File: config.mk
export PLATFORM = ihp-sg13g2
export DESIGN_NAME = mc_ctl
export DESIGN_NICKNAME = d
export VERILOG_FILES = /design/src/rtl/mc_ctl.sv
export SDC_FILE = /design/constraint.sdc
export NUM_CORES = 1
export LEC_CHECK = 0
export ABC_AREA = 1
export BUFFER_PORTS_ARGS = -buffer_cell sg13g2_buf_1
export CORE_ASPECT_RATIO = 0.8
export CORE_MARGIN = 35
export CORE_UTILIZATION = 51
export DETAILED_ROUTE_END_ITERATION = 12
export PLACE_DENSITY = 0.76
export SLEW_MARGIN = 5
export SYNTH_ARGS = -nofsm -noshare
export SYNTH_HDL_FRONTEND = slang
export SYNTH_SLANG_ARGS = --single-unit
File: constraint.sdc
create_clock -name clk -period 1.6 [get_ports clk]
set_clock_uncertainty 0.2 [all_clocks]
set_input_delay 0.32 -clock clk [delete_from_list [all_inputs] [get_ports clk]]
set_output_delay 0.32 -clock clk [all_outputs]
set_load 0.02 [all_outputs]
File: src/rtl/mc_ctl.sv
// rtl/mc_ctl.sv - multicycle processor control FSM with memory-wait timeout and exception cause
module mc_ctl #(
  parameter int ALUOP_W = 5,
  parameter int TIMEOUT = 15
) (
  input  logic               clk,
  input  logic               reset,
  input  logic [5:0]         opCode,
  input  logic [5:0]         funct,
  input  logic               mem_ready,
  input  logic               zero,
  output logic               IRWrite,
  output logic               PCWrite,
  output logic               IorD,
  output logic               MemRead,
  output logic               MemWrite,
  output logic               MemToReg,
  output logic               RegWrite,
  output logic               ALUSrcA,
  output logic               Exception,
  output logic [1:0]         PCSrc,
  output logic [1:0]         RegDst,
  output logic [1:0]         ALUSrcB,
  output logic [1:0]         Cause,
  output logic [ALUOP_W-1:0] ALUOp,
  output logic [3:0]         state
);

  typedef enum logic [3:0] {
    S_FETCH   = 4'd0,
    S_DECODE  = 4'd1,
    S_MEMADDR = 4'd2,
    S_MEMRD   = 4'd3,
    S_MEMWB   = 4'd4,
    S_MEMWR   = 4'd5,
    S_EXEC    = 4'd6,
    S_RWB     = 4'd7,
    S_IEXEC   = 4'd8,
    S_IWB     = 4'd9,
    S_BRANCH  = 4'd10,
    S_JUMP    = 4'd11,
    S_EXC     = 4'd12
  } state_t;

  localparam logic [5:0] OP_R    = 6'b000000;
  localparam logic [5:0] OP_LW   = 6'b100011;
  localparam logic [5:0] OP_SW   = 6'b101011;
  localparam logic [5:0] OP_ADDI = 6'b001000;
  localparam logic [5:0] OP_ANDI = 6'b001100;
  localparam logic [5:0] OP_ORI  = 6'b001101;
  localparam logic [5:0] OP_XORI = 6'b001110;
  localparam logic [5:0] OP_BEQ  = 6'b000100;
  localparam logic [5:0] OP_BNE  = 6'b000101;
  localparam logic [5:0] OP_J    = 6'b000010;
  localparam logic [5:0] OP_JAL  = 6'b000011;
  localparam logic [5:0] FN_JR   = 6'b001000;

  localparam logic [4:0] ALU_ADD = 5'b00000;
  localparam logic [4:0] ALU_SUB = 5'b00001;
  localparam logic [4:0] ALU_AND = 5'b11000;
  localparam logic [4:0] ALU_OR  = 5'b11110;
  localparam logic [4:0] ALU_XOR = 5'b10110;
  localparam logic [4:0] ALU_NOR = 5'b10001;
  localparam logic [4:0] ALU_SLT = 5'b00111;
  localparam logic [4:0] ALU_SLL = 5'b01000;
  localparam logic [4:0] ALU_SRL = 5'b01001;
  localparam logic [4:0] ALU_SRA = 5'b01011;

  localparam int CNT_W = $clog2(TIMEOUT + 2);

  state_t           st;
  logic [CNT_W-1:0] cnt;
  logic [5:0]       op_q;
  logic [5:0]       fn_q;
  logic [1:0]       cause_q;
  logic             timeout_hit;
  logic [4:0]       alu5;

  // Supported R-type functions; anything else decodes as illegal.
  function automatic logic is_r_alu(input logic [5:0] f);
    case (f)
      6'b100000, 6'b100010, 6'b100100, 6'b100101, 6'b100110,
      6'b100111, 6'b101010, 6'b000000, 6'b000010, 6'b000011: return 1'b1;
      default: return 1'b0;
    endcase
  endfunction

  function automatic logic [4:0] r_aluop(input logic [5:0] f);
    case (f)
      6'b100010: return ALU_SUB;
      6'b100100: return ALU_AND;
      6'b100101: return ALU_OR;
      6'b100110: return ALU_XOR;
      6'b100111: return ALU_NOR;
      6'b101010: return ALU_SLT;
      6'b000000: return ALU_SLL;
      6'b000010: return ALU_SRL;
      6'b000011: return ALU_SRA;
      default:   return ALU_ADD;
    endcase
  endfunction

  function automatic logic is_shift(input logic [5:0] f);
    return (f == 6'b000000) || (f == 6'b000010) || (f == 6'b000011);
  endfunction

  assign timeout_hit = (TIMEOUT > 0) && (cnt == CNT_W'(TIMEOUT - 1));
  assign state       = st;

  // Counter defaults to clear; only a wait state that stays put increments it.
  always_ff @(posedge clk) begin
    if (reset) begin
      st      <= S_FETCH;
      cnt     <= '0;
      op_q    <= '0;
      fn_q    <= '0;
      cause_q <= 2'b00;
    end else begin
      cnt <= '0;
      case (st)
        S_FETCH: begin
          if (mem_ready) begin
            st <= S_DECODE;
          end else if (timeout_hit) begin
            st      <= S_EXC;
            cause_q <= 2'b10;
          end else begin
            cnt <= cnt + 1'b1;
          end
        end
        S_DECODE: begin
          op_q <= opCode;
          fn_q <= funct;
          if (opCode == OP_LW || opCode == OP_SW) begin
            st <= S_MEMADDR;
          end else if (opCode == OP_R && is_r_alu(funct)) begin
            st <= S_EXEC;
          end else if (opCode == OP_R && funct == FN_JR) begin
            st <= S_JUMP;
          end else if (opCode == OP_ADDI || opCode == OP_ANDI ||
                       opCode == OP_ORI  || opCode == OP_XORI) begin
            st <= S_IEXEC;
          end else if (opCode == OP_BEQ || opCode == OP_BNE) begin
            st <= S_BRANCH;
          end else if (opCode == OP_J || opCode == OP_JAL) begin
            st <= S_JUMP;
          end else begin
            st      <= S_EXC;
            cause_q <= 2'b01;
          end
        end
        S_MEMADDR: st <= (op_q == OP_SW) ? S_MEMWR : S_MEMRD;
        S_MEMRD: begin
          if (mem_ready) begin
            st <= S_MEMWB;
          end else if (timeout_hit) begin
            st      <= S_EXC;
            cause_q <= 2'b11;
          end else begin
            cnt <= cnt + 1'b1;
          end
        end
        S_MEMWR: begin
          if (mem_ready) begin
            st <= S_FETCH;
          end else if (timeout_hit) begin
            st      <= S_EXC;
            cause_q <= 2'b11;
          end else begin
            cnt <= cnt + 1'b1;
          end
        end
        S_EXEC:  st <= S_RWB;
        S_IEXEC: st <= S_IWB;
        default: st <= S_FETCH;
      endcase
    end
  end

  always_comb begin
    IRWrite   = 1'b0;
    PCWrite   = 1'b0;
    IorD      = 1'b0;
    MemRead   = 1'b0;
    MemWrite  = 1'b0;
    MemToReg  = 1'b0;
    RegWrite  = 1'b0;
    ALUSrcA   = 1'b0;
    Exception = 1'b0;
    PCSrc     = 2'b00;
    RegDst    = 2'b00;
    ALUSrcB   = 2'b00;
    Cause     = 2'b00;
    alu5      = ALU_ADD;
    if (!reset) begin
      Cause = cause_q;
      case (st)
        S_FETCH: begin
          MemRead = 1'b1;
          ALUSrcB = 2'b01;
          IRWrite = mem_ready;
          PCWrite = mem_ready;
        end
        S_DECODE: ALUSrcB = 2'b11;
        S_MEMADDR: begin
          ALUSrcA = 1'b1;
          ALUSrcB = 2'b10;
        end
        S_MEMRD: begin
          MemRead = 1'b1;
          IorD    = 1'b1;
        end
        S_MEMWB: begin
          RegWrite = 1'b1;
          MemToReg = 1'b1;
          RegDst   = 2'b01;
        end
        S_MEMWR: begin
          MemWrite = 1'b1;
          IorD     = 1'b1;
        end
        S_EXEC: begin
          ALUSrcA = 1'b1;
          ALUSrcB = is_shift(fn_q) ? 2'b01 : 2'b00;
          alu5    = r_aluop(fn_q);
        end
        S_RWB: RegWrite = 1'b1;
        S_IEXEC: begin
          ALUSrcA = 1'b1;
          ALUSrcB = (op_q == OP_ADDI) ? 2'b11 : 2'b10;
          case (op_q)
            OP_ANDI: alu5 = ALU_AND;
            OP_ORI:  alu5 = ALU_OR;
            OP_XORI: alu5 = ALU_XOR;
            default: alu5 = ALU_ADD;
          endcase
        end
        S_IWB: begin
          RegWrite = 1'b1;
          RegDst   = 2'b01;
        end
        S_BRANCH: begin
          ALUSrcA = 1'b1;
          alu5    = ALU_SUB;
          PCSrc   = 2'b01;
          PCWrite = ((op_q == OP_BEQ) && zero) || ((op_q == OP_BNE) && !zero);
        end
        S_JUMP: begin
          PCWrite = 1'b1;
          PCSrc   = (op_q == OP_R) ? 2'b11 : 2'b10;
          if (op_q == OP_JAL) begin
            RegWrite = 1'b1;
            RegDst   = 2'b10;
          end
        end
        S_EXC: Exception = 1'b1;
        default: ;
      endcase
    end
    ALUOp      = '0;
    ALUOp[4:0] = alu5;
  end

endmodule

* After elaboration in Yosys (flattened, before gate mapping)
Index checks and enable logic that the tools add are counted.
Operators by class: add/sub/neg operators 1, eq/ne operators 59, muxes and demuxes 61, bitwise logic cells 1, reduce and logical (&&, ||, !) cells 29
Operator list (number):
- $eq A6 B6 Y1 const B | 16
- $eq A6 B4 Y1 const B | 9
- $pmux W5 S9 | 1
- $eq A6 B2 Y1 const B | 7
- $mux W2 | 15
- $pmux W5 S3 | 2
- $pmux W4 S7 | 1
- $eq A6 B3 Y1 const B | 4
- $logic_not A6 Y1 | 4
- $mux W1 | 24
- $mux W4 | 6
- $eq A4 B4 Y1 const B | 5
- $ne A2 B2 Y1 const B | 9
- $eq A4 B3 Y1 const B | 4
- $mux W3 | 5
- $reduce_and A11 Y1 | 1
- $pmux W2 S5 | 1
- $reduce_or A10 Y1 | 1
- $logic_or A1 B1 Y1 | 9
- $eq A4 B2 Y1 const B | 2
- $pmux W2 S2 | 2
- $reduce_or A4 Y1 | 2
- $pmux W2 S3 | 1
- $reduce_or A2 Y1 | 3
- 13 further kinds | 17
Word-level totals: register bits after elaboration 23, input port bits 16, output and inout port bits 26

* Depth between registers and ports, before layout
Gate-level depths: netlist (run 1).
depth in word-level cells 10, gate-level depth with buffers 12, gate-level depth less buffers 12

* Worst setup path before layout (run 1)
Ideal clock, no wire load.
kind reg2out, start point register st[3], in the netlist state[3], end point output port RegWrite, arrival 1.180 ns, data required time 1.080 ns, slack -0.100 ns, cell stages (with the launch flop) 6, path buffers 0, cells stage by stage dfrbpq_1 > nand2_1 > nor2_1 > nand3_1 > nor4_1 > or3_1
On the way: cells in the longest elaborated chain, start to end 4
Ends and longest elaborated chain:
- start: declaration | RTL line 71 | state_t st;
- start signal: assignment | RTL line 152 | S_MEMADDR: st <= (op_q == OP_SW) ? S_MEMWR : S_MEMRD;
- $eq A4 B4 Y1 or $eq A4 B3 Y1 (tied branches) | RTL line 197 | case (st)
- $reduce_or A3 Y1 (no line)
- $pmux W1 S2 * | RTL line 197
- $mux W1 * | RTL line 195 | if (!reset) begin
- end: declaration | RTL line 18 | output logic RegWrite,
Every way passes the cells marked *; elsewhere a longest branch is shown, timed or not.

* Final worst setup path (run 1)
start point register st[1], in the netlist state[1], end point output port ALUOp[2]
On the way: cells in the longest elaborated chain, start to end 3
Ends and longest elaborated chain:
- $eq A4 B4 Y1 or $eq A4 B3 Y1 (tied branches) | RTL line 197
- $pmux W5 S3 * | RTL line 197
- $mux W5 * | RTL line 195
- end: declaration | RTL line 25 | output logic [ALUOP_W-1:0] ALUOp,
Marks and branches as above.

==> impl_table.tex, run 1 <==
\begin{tabular}{lr}
\hline
Metric & Value \\
\hline
\multicolumn{2}{l}{\textbf{Setup path}} \\
Critical Path Slowest Stage Cell & sg13g2\_dfrbpq\_2 \\
Critical path buffer and inverter count & 5 \\
Type of element launching the critical path & flop \\
Biggest fanout along the worst timing path & 3 \\
Data arrival at the endpoint of the critical path & $\sim$1.4 ns \\
Kind of cell adding the most delay to the critical path & simple AND/OR/NAND/NOR gates \\
Critical setup path kind & reg -> out \\
Worst Setup End Kind & primary output \\
WP data required & roughly 1.1 ns \\
Cell chain of the critical path & buf\_1 -> nor2\_2 -> inv\_2 -> nor2\_2 -> nand4\_1 -> nor2\_1 -> o21ai\_1 -> nand2\_2 -> nand2\_2 -> buf\_2 -> inv\_2 -> buf\_8 \\
Largest incremental delay on the critical path & 0.20 ns \\
\multicolumn{2}{l}{\textbf{Place}} \\
Final GP Congestion & roughly 0.52 \\
Cell total after placement & approximately 350 \\
Port Buf Inserts & 41 \\
HPWL reported at the end of detailed placement & about 6500 um \\
Pre-CTS WS & $\sim$0.032 ns \\
\multicolumn{2}{l}{\textbf{Cells and area}} \\
Total area of sequential cells & 1130 um2 \\
ANT cells & 0 \\
Nets@finish & just over 400 \\
Layout cell share with drive strength beyond 1 & about 26\% \\
Fill cell count & 231 \\
Cell Count, Final, Fillers Out & approximately 390 \\
Area occupied by multi-input gates & between 1500 and 2000 um2 \\
Post-Route Utilization & between 70 and 80\% \\
Layout area overhead & 43.3\% \\
\multicolumn{2}{l}{\textbf{Synthesis}} \\
Commonest register cell after synthesis & sg13g2\_dfrbpq\_1 \\
Gate count after technology mapping & approximately 270 \\
Register area share after synthesis & between 30 and 40\% \\
Synth area leader & sg13g2\_dfrbpq\_1 \\
Most frequent cell after synthesis & sg13g2\_nor2\_1 \\
Average size of a mapped cell & 11.7 um2 \\
Area share of the largest cell type after synthesis & 36.3\% \\
Cells taking the most area after synthesis & sg13g2\_dfrbpq\_1 36\%, sg13g2\_nor2\_1 10\%, sg13g2\_a21oi\_1 9.1\% \\
Count of state elements after synthesis & 23 \\
Commonest cells post-synth & 43 x sg13g2\_nor2\_1, 42 x sg13g2\_inv\_1, 35 x sg13g2\_nand2\_1 \\
Mapped Area & between 3000 and 4000 um2 \\
Number of distinct library cell variants in the gate-level netlist after synthesis & 27 \\
Yosys warns & 1 \\
\multicolumn{2}{l}{\textbf{Detailed routing}} \\
Number of optimization iterations in the first detailed-route pass & 4 \\
Vias after detailed routing & between 2,000 and 2,500 \\
Post-route ant nets & 0 \\
Number of DRC markers after the initial detailed-route iteration & $\sim$220 \\
DRC Markers & 0 \\
Detailed-route vias per instance & slightly below 6 \\
Aggregate routed wire length & $\sim$9500 um \\
Per-cell routed wire length & 24.7 um \\
\multicolumn{2}{l}{\textbf{GRT}} \\
Tot GR Track Use & under 10\% \\
Largest net degree at the start of global routing & 9 \\
Grt ovf & 0 \\
First-pass GRT wire length & between 10,000 and 15,000 um \\
Antenna violations before repair & 0 \\
Via count of the first global-routing pass & 2,147 \\
\multicolumn{2}{l}{\textbf{Clock network}} \\
Source-to-sink clock delay at the later pin of the worst-skew pair & around 0.19 ns \\
Clk root buf & sg13g2\_buf\_4 \\
\# H-tree levels & 2 \\
Clock tree buffer depth & 2 \\
Number of buffers created by CTS & 5 \\
Number of clock sinks & 23 \\
Clock slew at the register clock pins of the worst setup and hold paths & about 0.05 ns \\
TritonCTS clock tree & built \\
\multicolumn{2}{l}{\textbf{STA}} \\
Total of endpoints with negative setup slack in the final report & 14 \\
RSZ-0062 raised after global routing & yes \\
Clock period minus worst slack & approximately 1.9 ns \\
Fmax & around 530 MHz \\
Final worst path period share & 118\% \\
Pins over their fanout limit & 0 \\
Relative max-transition margin & between 90\% and 100\% \\
Hold Slack & 0.0970 ns \\
Final slew viol count & 0 \\
Worst Tran Pin Value & $\sim$0.23 ns \\
Number of failing hold endpoints at the final stage & 0 \\
Setup total negative slack & -1.99 ns \\
Worst Slack Setup Final & -0.292 ns \\
\multicolumn{2}{l}{\textbf{Min path}} \\
Path class of the lowest-slack min-delay path & reg -> reg \\
\multicolumn{2}{l}{\textbf{Job}} \\
Number of max-cap violations & 0 \\
\multicolumn{2}{l}{\textbf{Floorplanning}} \\
CORE AREA & 5580 um2 \\
Initial Util & $\sim$56\% \\
Die outline height & $\sim$140 um \\
Area enclosed by the die boundary & 22,000 um2 \\
Tap cells & 0 \\
Horiz. Die Dim & between 150 and 200 um \\
Number of standard-cell rows in the floorplan & 17 \\
Number of top-level pins & 42 \\
\multicolumn{2}{l}{\textbf{Outcome}} \\
Violated checks & setup timing \\
Result of the run & finished, violations left \\
\multicolumn{2}{l}{\textbf{Power and ir drop}} \\
Pleak & $\sim$100 nW \\
Power per cell area & 548 nW/um2 \\
VDD IR-drop max & around 2.7 mV \\
\hline
\end{tabular}
## report_power, final
group / internal [mW] / total, mW / switching, mW
clock network: 0.117 / 0.239 / 0.122
registers: 1.02 / 1.14 / 0.113
logic: 0.391 / 1.06 / 0.673
## layer usage
metal	global-route usage (%)	routed length, um
Metal5	0	0
Metal4	0	898
Metal3	9.21	4410
Metal2	11.3	4210
## repair_timing
action                     in CTS  in global routing
hold buffers                    0                  0
cloned                          0                  0
pin swaps                       8                 20
hold endpoints to repair        0                  0
gates resized for setup        37                 53
setup buffers                  27                 16
setup endpoints to repair      12                 18
## area by class of cell
class | instances | area share, %
tie cells | 23 | 3.75
clock buffers | 5 | 1.63
clock inverters | 1 | 0.122
flip-flops and latches | 23 | 25.5
repair buffers | 96 | 21.0
inverters | 47 | 6.40
multi-input cells | 191 | 41.6
## path summary, 6_finish.rpt
kind / startpoint / end / slack (ns) / cells past startpoint
worst max-delay path: state[1] / ALUOp[2] / -0.29 / 12
worst min-delay path: cnt[0] / cnt[0] / 0.1 / 1
worst max register to register: state[2] / state[2] / -0.03 / 16
worst min register to register: cnt[0] / cnt[0] / 0.1 / 1
## per-stage QoR
step	power [mW]	instance area, um2
2_1_floorplan	1.64	3270
3_3_place_gp	1.90	3710
3_5_place_dp	1.91	3710
4_1_cts	2.22	4100
5_1_grt	2.56	4450
6_report	2.44	4450
## flip-flops by register name, indices dropped and copies added (netlist names)
signal   cells
fn_q         6
cause_q      2
cnt          5
op_q         6
state        4
## cell families (layout without fill, tap and decap cells)
| kind of cell | Yosys count | in the layout | share of synthesized area [%] |
|---|---|---|---|
| simple gates | 138 | 138 | 37.7 |
| buf+inv | 51 | 149 | 9.59 |
| compound gates | 50 | 50 | 14.8 |
| flops | 23 | 23 | 36.3 |
| xor+xnor | 3 | 3 | 1.40 |
| other cells | 1 | 23 | 0.234 |
## layout by cell type, fill, tap and decap left out, types with 12 or more instances in the layout
cell	count
sg13g2_buf_8	12
sg13g2_o21ai_1	18
sg13g2_buf_2	19
sg13g2_inv_1	38
sg13g2_buf_1	64
sg13g2_nor2_2	18
sg13g2_nand2_1	26
sg13g2_nor2_1	33
sg13g2_dfrbpq_1	19
sg13g2_a21oi_1	25
sg13g2_tiehi	23
Power figures use the tool's default switching activity.
==> run 2, diff against run 1 <==
- RECOVER_POWER: unset -> 100
- TNS_END_PERCENT: unset -> 5
==> run 2 against run 1 <==
The flow still finishes with violations (setup timing). Register-to-register slack worse by 0.06 ns. Hold slack barely moved. Non-clock buffer count decreased by 7. Clock power about the same. First-iteration DRC count shrank 46%. Sequential power about the same.
==> impl_table.tex, run 2 (synthesized netlist as in run 1, its figures left out) <==
\begin{tabular}{lr}
\hline
Metric & Value \\
\hline
\multicolumn{2}{l}{\textbf{Cells and area}} \\
ANT cells & 0 (unchanged) \\
Layout area overhead & 33.1\% (was 43.3\%) \\
Largest registers in the final layout & fn\_q (6), op\_q (6), cnt (5) (unchanged) \\
Top library cells by usage in the layout, fill and taps aside & 63 x sg13g2\_buf\_1, 40 x sg13g2\_inv\_1, 38 x sg13g2\_nor2\_1 (was 64 x sg13g2\_buf\_1, 38 x sg13g2\_inv\_1, 33 x sg13g2\_nor2\_1) \\
Layout cell share with drive strength beyond 1 & 19.8\% (was 25.6\%) \\
Most common cell after layout, fill and taps aside & sg13g2\_buf\_1 (unchanged) \\
Nets@finish & 396 (was 403) \\
Post-Route Utilization & 74.0\% (was 79.7\%) \\
Final Cell Area & 4130 um2 (was 4450 um2) \\
Cell Count, Final, Fillers Out & 379 (was 386) \\
\multicolumn{2}{l}{\textbf{Min path}} \\
Path class of the lowest-slack min-delay path & reg -> reg (unchanged) \\
WHS Path Cells & 1 (unchanged) \\
\multicolumn{2}{l}{\textbf{Place}} \\
Final GP Congestion & 0.525 (unchanged) \\
Port Buf Inserts & 41 (unchanged) \\
Pre-CTS WS & 0.0318 ns (unchanged) \\
DP Area & 3710 um2 (unchanged) \\
Cell total after placement & 348 (unchanged) \\
HPWL reported at the end of detailed placement & 6460 um (unchanged) \\
\multicolumn{2}{l}{\textbf{Setup path}} \\
Kind of cell adding the most delay to the critical path & simple AND/OR/NAND/NOR gates (unchanged) \\
Worst Setup End Kind & primary output (unchanged) \\
Largest incremental delay on the critical path & 0.20 ns (about the same) \\
Biggest fanout along the worst timing path & 2 (was 3) \\
Critical path buffer and inverter count & 4 (was 5) \\
Data arrival at the endpoint of the critical path & 1.32 ns (was 1.37 ns) \\
WP data required & 1.08 ns (about the same) \\
Type of element launching the critical path & flop (unchanged) \\
Worst r2r path cells & 18 (was 16) \\
Cell chain of the critical path & buf\_1 -> buf\_1 -> nor2\_2 -> inv\_2 -> nor2\_2 -> nand4\_1 -> nor2\_1 -> o21ai\_1 -> nand2\_1 -> nand2\_2 -> o21ai\_1 -> buf\_2 (was buf\_1 -> nor2\_2 -> inv\_2 -> nor2\_2 -> nand4\_1 -> nor2\_1 -> o21ai\_1 -> nand2\_2 -> nand2\_2 -> buf\_2 -> inv\_2 -> buf\_8) \\
Levels on crit path & 12 (unchanged) \\
Critical Path Slowest Stage Cell & sg13g2\_dfrbpq\_2 (unchanged) \\
Critical setup path kind & reg -> out (unchanged) \\
\multicolumn{2}{l}{\textbf{Clock network}} \\
Clk root buf & sg13g2\_buf\_4 (unchanged) \\
Number of buffers created by CTS & 5 (unchanged) \\
Clock tree buffer depth & 2 (unchanged) \\
Clock slew at the register clock pins of the worst setup and hold paths & 0.05 ns (about the same) \\
Number of clock sinks & 23 (unchanged) \\
\# H-tree levels & 2 (unchanged) \\
TritonCTS clock tree & built (unchanged) \\
CTS Hold Buffers Added & 0 (unchanged) \\
Source-to-sink clock delay at the later pin of the worst-skew pair & 0.19 ns (about the same) \\
\multicolumn{2}{l}{\textbf{STA}} \\
Number of failing hold endpoints at the final stage & 0 (unchanged) \\
Final worst path period share & 115\% (was 118\%) \\
RSZ-0062 raised after global routing & yes (unchanged) \\
Fmax & 545 MHz (was 529 MHz) \\
Total of endpoints with negative setup slack in the final report & 18 (was 14) \\
Final slew viol count & 0 (unchanged) \\
Relative max-transition margin & 91.1\% (was 90.9\%) \\
Worst Tran Pin Value & 0.224 ns (was 0.229 ns) \\
Pins over their fanout limit & 0 (unchanged) \\
Worst Slack Setup Final & -0.237 ns (was -0.292 ns) \\
Clock period minus worst slack & 1.84 ns (was 1.89 ns) \\
Setup total negative slack & -2.18 ns (was -1.99 ns) \\
\multicolumn{2}{l}{\textbf{Outcome}} \\
Violated checks & setup timing (unchanged) \\
Result of the run & finished, violations left (unchanged) \\
\multicolumn{2}{l}{\textbf{GRT}} \\
Tot GR Track Use & 4.96\% (was 5.08\%) \\
Grt ovf & 0 (unchanged) \\
First-pass GRT wire length & 12,600 um (was 12,900 um) \\
Largest net degree at the start of global routing & 9 (unchanged) \\
Antenna violations before repair & 0 (unchanged) \\
Via count of the first global-routing pass & 2,102 (was 2,147) \\
\multicolumn{2}{l}{\textbf{Detailed routing}} \\
Per-cell routed wire length & 22.9 um (was 24.7 um) \\
Number of optimization iterations in the first detailed-route pass & 4 (unchanged) \\
Number of DRC markers after the initial detailed-route iteration & 121 (was 223) \\
Vias after detailed routing & 2,153 (was 2,250) \\
Aggregate routed wire length & 8670 um (was 9520 um) \\
Post-route ant nets & 0 (unchanged) \\
Detailed-route vias per instance & 5.68 (was 5.83) \\
DRC Markers & 0 (unchanged) \\
\multicolumn{2}{l}{\textbf{Floorplanning}} \\
Tap cells & 0 (unchanged) \\
Horiz. Die Dim & 157 um (unchanged) \\
Number of standard-cell rows in the floorplan & 17 (unchanged) \\
Area enclosed by the die boundary & 22,000 um2 (unchanged) \\
Die outline height & 140 um (unchanged) \\
CORE AREA & 5580 um2 (unchanged) \\
Number of top-level pins & 42 (unchanged) \\
Initial Util & 55.6\% (unchanged) \\
\multicolumn{2}{l}{\textbf{Power and ir drop}} \\
Power per cell area & 551 nW/um2 (was 548 nW/um2) \\
VDD IR-drop max & 5.77 mV (was 2.72 mV) \\
Pleak & 111 nW (was 104 nW) \\
\multicolumn{2}{l}{\textbf{Job}} \\
Number of max-cap violations & 0 (unchanged) \\
\hline
\end{tabular}
==> run 2: changes by cell type in the layout (fill, tap and decap cells not counted), moves of 3 or more <==
cell            change
sg13g2_buf_8       -11
sg13g2_buf_2        +6
sg13g2_nor2_1       +5
sg13g2_nor2_2       -5
sg13g2_a21oi_1      +4
sg13g2_a21oi_2      -4
sg13g2_nor3_1       +4
sg13g2_nor3_2       -4
sg13g2_nand2_1      +3
sg13g2_nand2_2      -3
==> run 2: repair_timing <==
action,in CTS,in global routing
cloned,0,0
pin swaps,5,9
setup endpoints to repair,12,17
setup buffers,21,6
resized for setup,23,29
==> run 2: worst paths after layout <==
| check | endpoint | from | slack (ns) |
|---|---|---|---|
| setup / recovery | ALUOp[1] | state[1] | -0.24 |
| hold / removal | cnt[0] | cnt[0] | 0.1 |
| setup reg to reg | state[2] | state[2] | -0.09 |
| hold reg to reg | cnt[0] | cnt[0] | 0.1 |
==> run 2: power by group <==
| part | switching (mW) | internal [mW] | total, mW |
|---|---|---|---|
| Sequential | 0.107 | 1.02 | 1.13 |
| Combinational | 0.592 | 0.313 | 0.905 |
| Clock | 0.124 | 0.117 | 0.242 |
==> run 2: per-layer routing <==
metal   vias up  global-route usage, %  routed length (um)
Metal5        -                      0                   0
Metal4        0                      0                 597
Metal3       88                   9.18                4250
Metal2      986                   10.8                3820
Metal1     1079                      -                   -
==> run 2: through the flow <==
step / total power [mW] / hold WS, ns
after floorplan: 1.64 / 0.0596
after global placement: 1.90 / 0.0789
after detailed placement: 1.91 / 0.0855
after CTS: 2.18 / 0.0980
after global routing: 2.40 / 0.120
final: 2.28 / 0.0969
==> run 2: final cells by class <==
| cell class | instances | area [um2] |
|---|---|---|
| clock buffers | 5 | 72.6 |
| fillers | 268 | 1450 |
| inverters | 47 | 274 |
| repair buffers | 89 | 708 |
| tie cells | 23 | 167 |
| multi-input cells | 191 | 1770 |
| flip-flops and latches | 23 | 1130 |
| clock inverters | 1 | 5.44 |
==> run 3, diff against run 2 <==
- CORE_UTILIZATION: 51 -> 56
- PLACE_DENSITY: 0.76 -> 0.82
==> run 3 against run 2 <==
The flow still finishes with violations (setup timing). Utilization rose by 8.5 points. Worst setup slack is essentially flat. Design area increased by 0.35%. Hold slack got worse by 0.0033 ns. Non-clock buffer count decreased by 1. Sequential power about the same. Critical endpoint is now state[2]. Largest cell class unchanged. Largest power group unchanged. Highest routed layer unchanged.
==> impl_table.tex, run 3 (synthesized netlist as in run 1, its figures left out) <==
\begin{tabular}{lr}
\hline
Metric & Value \\
\hline
\multicolumn{2}{l}{\textbf{Outcome}} \\
Result of the run & finished, violations left (unchanged) \\
Violated checks & setup timing (unchanged) \\
\multicolumn{2}{l}{\textbf{Setup path}} \\
Worst flop-to-flop path startpoint & state[1] (was state[2]) \\
Worst-case register-to-register setup slack & -0.24 ns (was -0.09 ns) \\
Worst Setup End Kind & flop (was primary output) \\
Critical R2R Capture & state[2] (unchanged) \\
Biggest fanout along the worst timing path & 3 (was 2) \\
Largest incremental delay on the critical path & 0.21 ns (was 0.20 ns) \\
Cell chain of the critical path & inv\_2 -> nor2\_2 -> nand2\_2 -> inv\_2 -> buf\_1 -> buf\_1 -> buf\_1 -> buf\_1 -> buf\_1 -> buf\_1 -> buf\_1 -> buf\_1 -> buf\_1 -> buf\_1 -> buf\_1 -> a21oi\_2 -> o21ai\_1 -> a21oi\_1 -> a21oi\_1 (was buf\_1 -> buf\_1 -> nor2\_2 -> inv\_2 -> nor2\_2 -> nand4\_1 -> nor2\_1 -> o21ai\_1 -> nand2\_1 -> nand2\_2 -> o21ai\_1 -> buf\_2) \\
Most frequent CP cell & sg13g2\_buf\_1 \\
Worst r2r path cells & 19 (was 18) \\
Data arrival at the endpoint of the critical path & 1.69 ns (was 1.32 ns) \\
Type of element launching the critical path & flop (unchanged) \\
Critical Path Slowest Stage Cell & sg13g2\_dfrbpq\_2 (unchanged) \\
WP data required & 1.46 ns (was 1.08 ns) \\
Critical setup path kind & reg -> reg (was reg -> out) \\
\multicolumn{2}{l}{\textbf{Clock network}} \\
TritonCTS clock tree & built (unchanged) \\
CTS Hold Buffers Added & 0 (unchanged) \\
Number of clock sinks & 23 (unchanged) \\
Clock slew at the register clock pins of the worst setup and hold paths & 0.04 ns (was 0.05 ns) \\
\# H-tree levels & 2 (unchanged) \\
Clock tree buffer depth & 2 (unchanged) \\
Number of buffers created by CTS & 5 (unchanged) \\
Source-to-sink clock delay at the later pin of the worst-skew pair & 0.19 ns (about the same) \\
Clk root buf & sg13g2\_buf\_4 (unchanged) \\
\multicolumn{2}{l}{\textbf{STA}} \\
Total of endpoints with negative setup slack in the final report & 14 (was 18) \\
Relative max-transition margin & 91.2\% (was 91.1\%) \\
RSZ-0062 raised after global routing & yes (unchanged) \\
Pins over their fanout limit & 0 (unchanged) \\
Clock period minus worst slack & 1.84 ns (about the same) \\
Final slew viol count & 0 (unchanged) \\
Number of failing hold endpoints at the final stage & 0 (unchanged) \\
Setup total negative slack & -1.77 ns (was -2.18 ns) \\
Worst Slack Setup Final & -0.237 ns (about the same) \\
Worst Tran Pin Value & 0.221 ns (was 0.224 ns) \\
Final worst path period share & 115\% (about the same) \\
Fmax & 544 MHz (was 545 MHz) \\
Hold Slack & 0.0936 ns (was 0.0969 ns) \\
\multicolumn{2}{l}{\textbf{Power and ir drop}} \\
Pleak & 80.0 nW (was 111 nW) \\
VDD IR-drop max & 6.48 mV (was 5.77 mV) \\
Power per cell area & 549 nW/um2 (was 551 nW/um2) \\
\multicolumn{2}{l}{\textbf{Floorplanning}} \\
Initial Util & 61.8\% (was 55.6\%) \\
CORE AREA & 5020 um2 (was 5580 um2) \\
Number of top-level pins & 42 (unchanged) \\
Area enclosed by the die boundary & 20,900 um2 (was 22,000 um2) \\
Tap cells & 0 (unchanged) \\
Die outline height & 137 um (was 140 um) \\
Horiz. Die Dim & 153 um (was 157 um) \\
Number of standard-cell rows in the floorplan & 16 (was 17) \\
\multicolumn{2}{l}{\textbf{Detailed routing}} \\
Number of DRC markers after the initial detailed-route iteration & 139 (was 121) \\
Per-cell routed wire length & 24.2 um (was 22.9 um) \\
Aggregate routed wire length & 9160 um (was 8670 um) \\
DRC Markers & 0 (unchanged) \\
Vias after detailed routing & 2,184 (was 2,153) \\
Post-route ant nets & 0 (unchanged) \\
Number of optimization iterations in the first detailed-route pass & 4 (unchanged) \\
Detailed-route vias per instance & 5.78 (was 5.68) \\
\multicolumn{2}{l}{\textbf{Cells and area}} \\
Final Cell Area & 4150 um2 (was 4130 um2) \\
Nets@finish & 395 (was 396) \\
Layout cell share with drive strength beyond 1 & 18.5\% (was 19.8\%) \\
Most common cell after layout, fill and taps aside & sg13g2\_buf\_1 (unchanged) \\
Post-Route Utilization & 82.6\% (was 74.0\%) \\
Top library cells by usage in the layout, fill and taps aside & 67 x sg13g2\_buf\_1, 39 x sg13g2\_inv\_1, 39 x sg13g2\_nor2\_1 (was 63 x sg13g2\_buf\_1, 40 x sg13g2\_inv\_1, 38 x sg13g2\_nor2\_1) \\
Layout area overhead & 33.5\% (was 33.1\%) \\
Fill cell count & 208 (was 268) \\
Largest registers in the final layout & fn\_q (6), op\_q (6), cnt (5) (unchanged) \\
ANT cells & 0 (unchanged) \\
\multicolumn{2}{l}{\textbf{GRT}} \\
Tot GR Track Use & 5.38\% (was 4.96\%) \\
Via count of the first global-routing pass & 2,111 (was 2,102) \\
Antenna violations before repair & 0 (unchanged) \\
Grt ovf & 0 (unchanged) \\
Largest net degree at the start of global routing & 9 (unchanged) \\
First-pass GRT wire length & 13,000 um (was 12,600 um) \\
\multicolumn{2}{l}{\textbf{Min path}} \\
WHS Path Cells & 1 (unchanged) \\
Worst Hold Path EP & cnt[0] (unchanged) \\
Hold wc startpoint & cnt[0] (unchanged) \\
Path class of the lowest-slack min-delay path & reg -> reg (unchanged) \\
\multicolumn{2}{l}{\textbf{Job}} \\
Number of max-cap violations & 0 (unchanged) \\
\multicolumn{2}{l}{\textbf{Place}} \\
Port Buf Inserts & 41 (unchanged) \\
Pre-CTS WS & 0.00465 ns (was 0.0318 ns) \\
HPWL reported at the end of detailed placement & 6590 um (was 6460 um) \\
Final GP Congestion & 0.513 (was 0.525) \\
DP Area & 3710 um2 (unchanged) \\
\hline
\end{tabular}
-- run 3: what timing repair did --
action | CTS | global route
setup endpoints to repair | 12 | 19
pin swaps | 4 | 14
gates resized for setup | 22 | 27
setup buffers | 18 | 9
endpoints found under the hold margin | 0 | 0
-- run 3: metrics by stage --
| step | power [mW] | cells |
|---|---|---|
| 6_report | 2.28 | 378 |
| 4_1_cts | 2.19 | 372 |
| 3_5_place_dp | 1.91 | 348 |
| 2_1_floorplan | 1.64 | 288 |
| 3_3_place_gp | 1.89 | 348 |
| 5_1_grt | 2.38 | 378 |
-- run 3: metal layers --
metal	vias to the layer above	routed length, um	track usage [%]
Metal1	1075	-	-
Metal2	995	4390	13.4
Metal3	114	3990	8.58
Metal4	0	784	0.172
Metal5	-	0	0
-- run 3: worst max-delay path by stage --
stage | startpoint | endpoint | slack [ns] | cells after the start
finish | state[1] | state[2] | -0.24 | 19
global route | state[1] | state[2] | -0.27 | 19
CTS | state[1] | ALUOp[1] | -0.13 | 11
detailed placement | state[1] | ALUOp[1] | 0.005 | 11
global placement | state[1] | ALUOp[1] | 0.05 | 11
floorplan | state[3] | RegWrite | 0.05 | 5
-- run 3: layout make-up --
type	count	area, um2	area share, %
clock buffers	5	72.6	1.75
clock inverters	1	5.44	0.131
inverters	47	276	6.65
multi-input cells	191	1770	42.7
flip-flops and latches	23	1130	27.4
tie cells	23	167	4.03
repair buffers	88	720	17.4
-- run 3: power breakdown --
group,switching (mW),internal (mW)
Combinational,0.595,0.299
Sequential,0.117,1.02
Clock,0.128,0.117
Total,0.840,1.44
-- run 3: critical path, delay by kind of cell, from the launching register on --
| family | cells | cell delay [ns] |
|---|---|---|
| AO/OA/AOI/OAI | 4 | 0.27 |
| buffers and inverters | 13 | 0.85 |
| flip-flops | 1 | 0.21 |
| AND/OR/NAND/NOR | 2 | 0.17 |
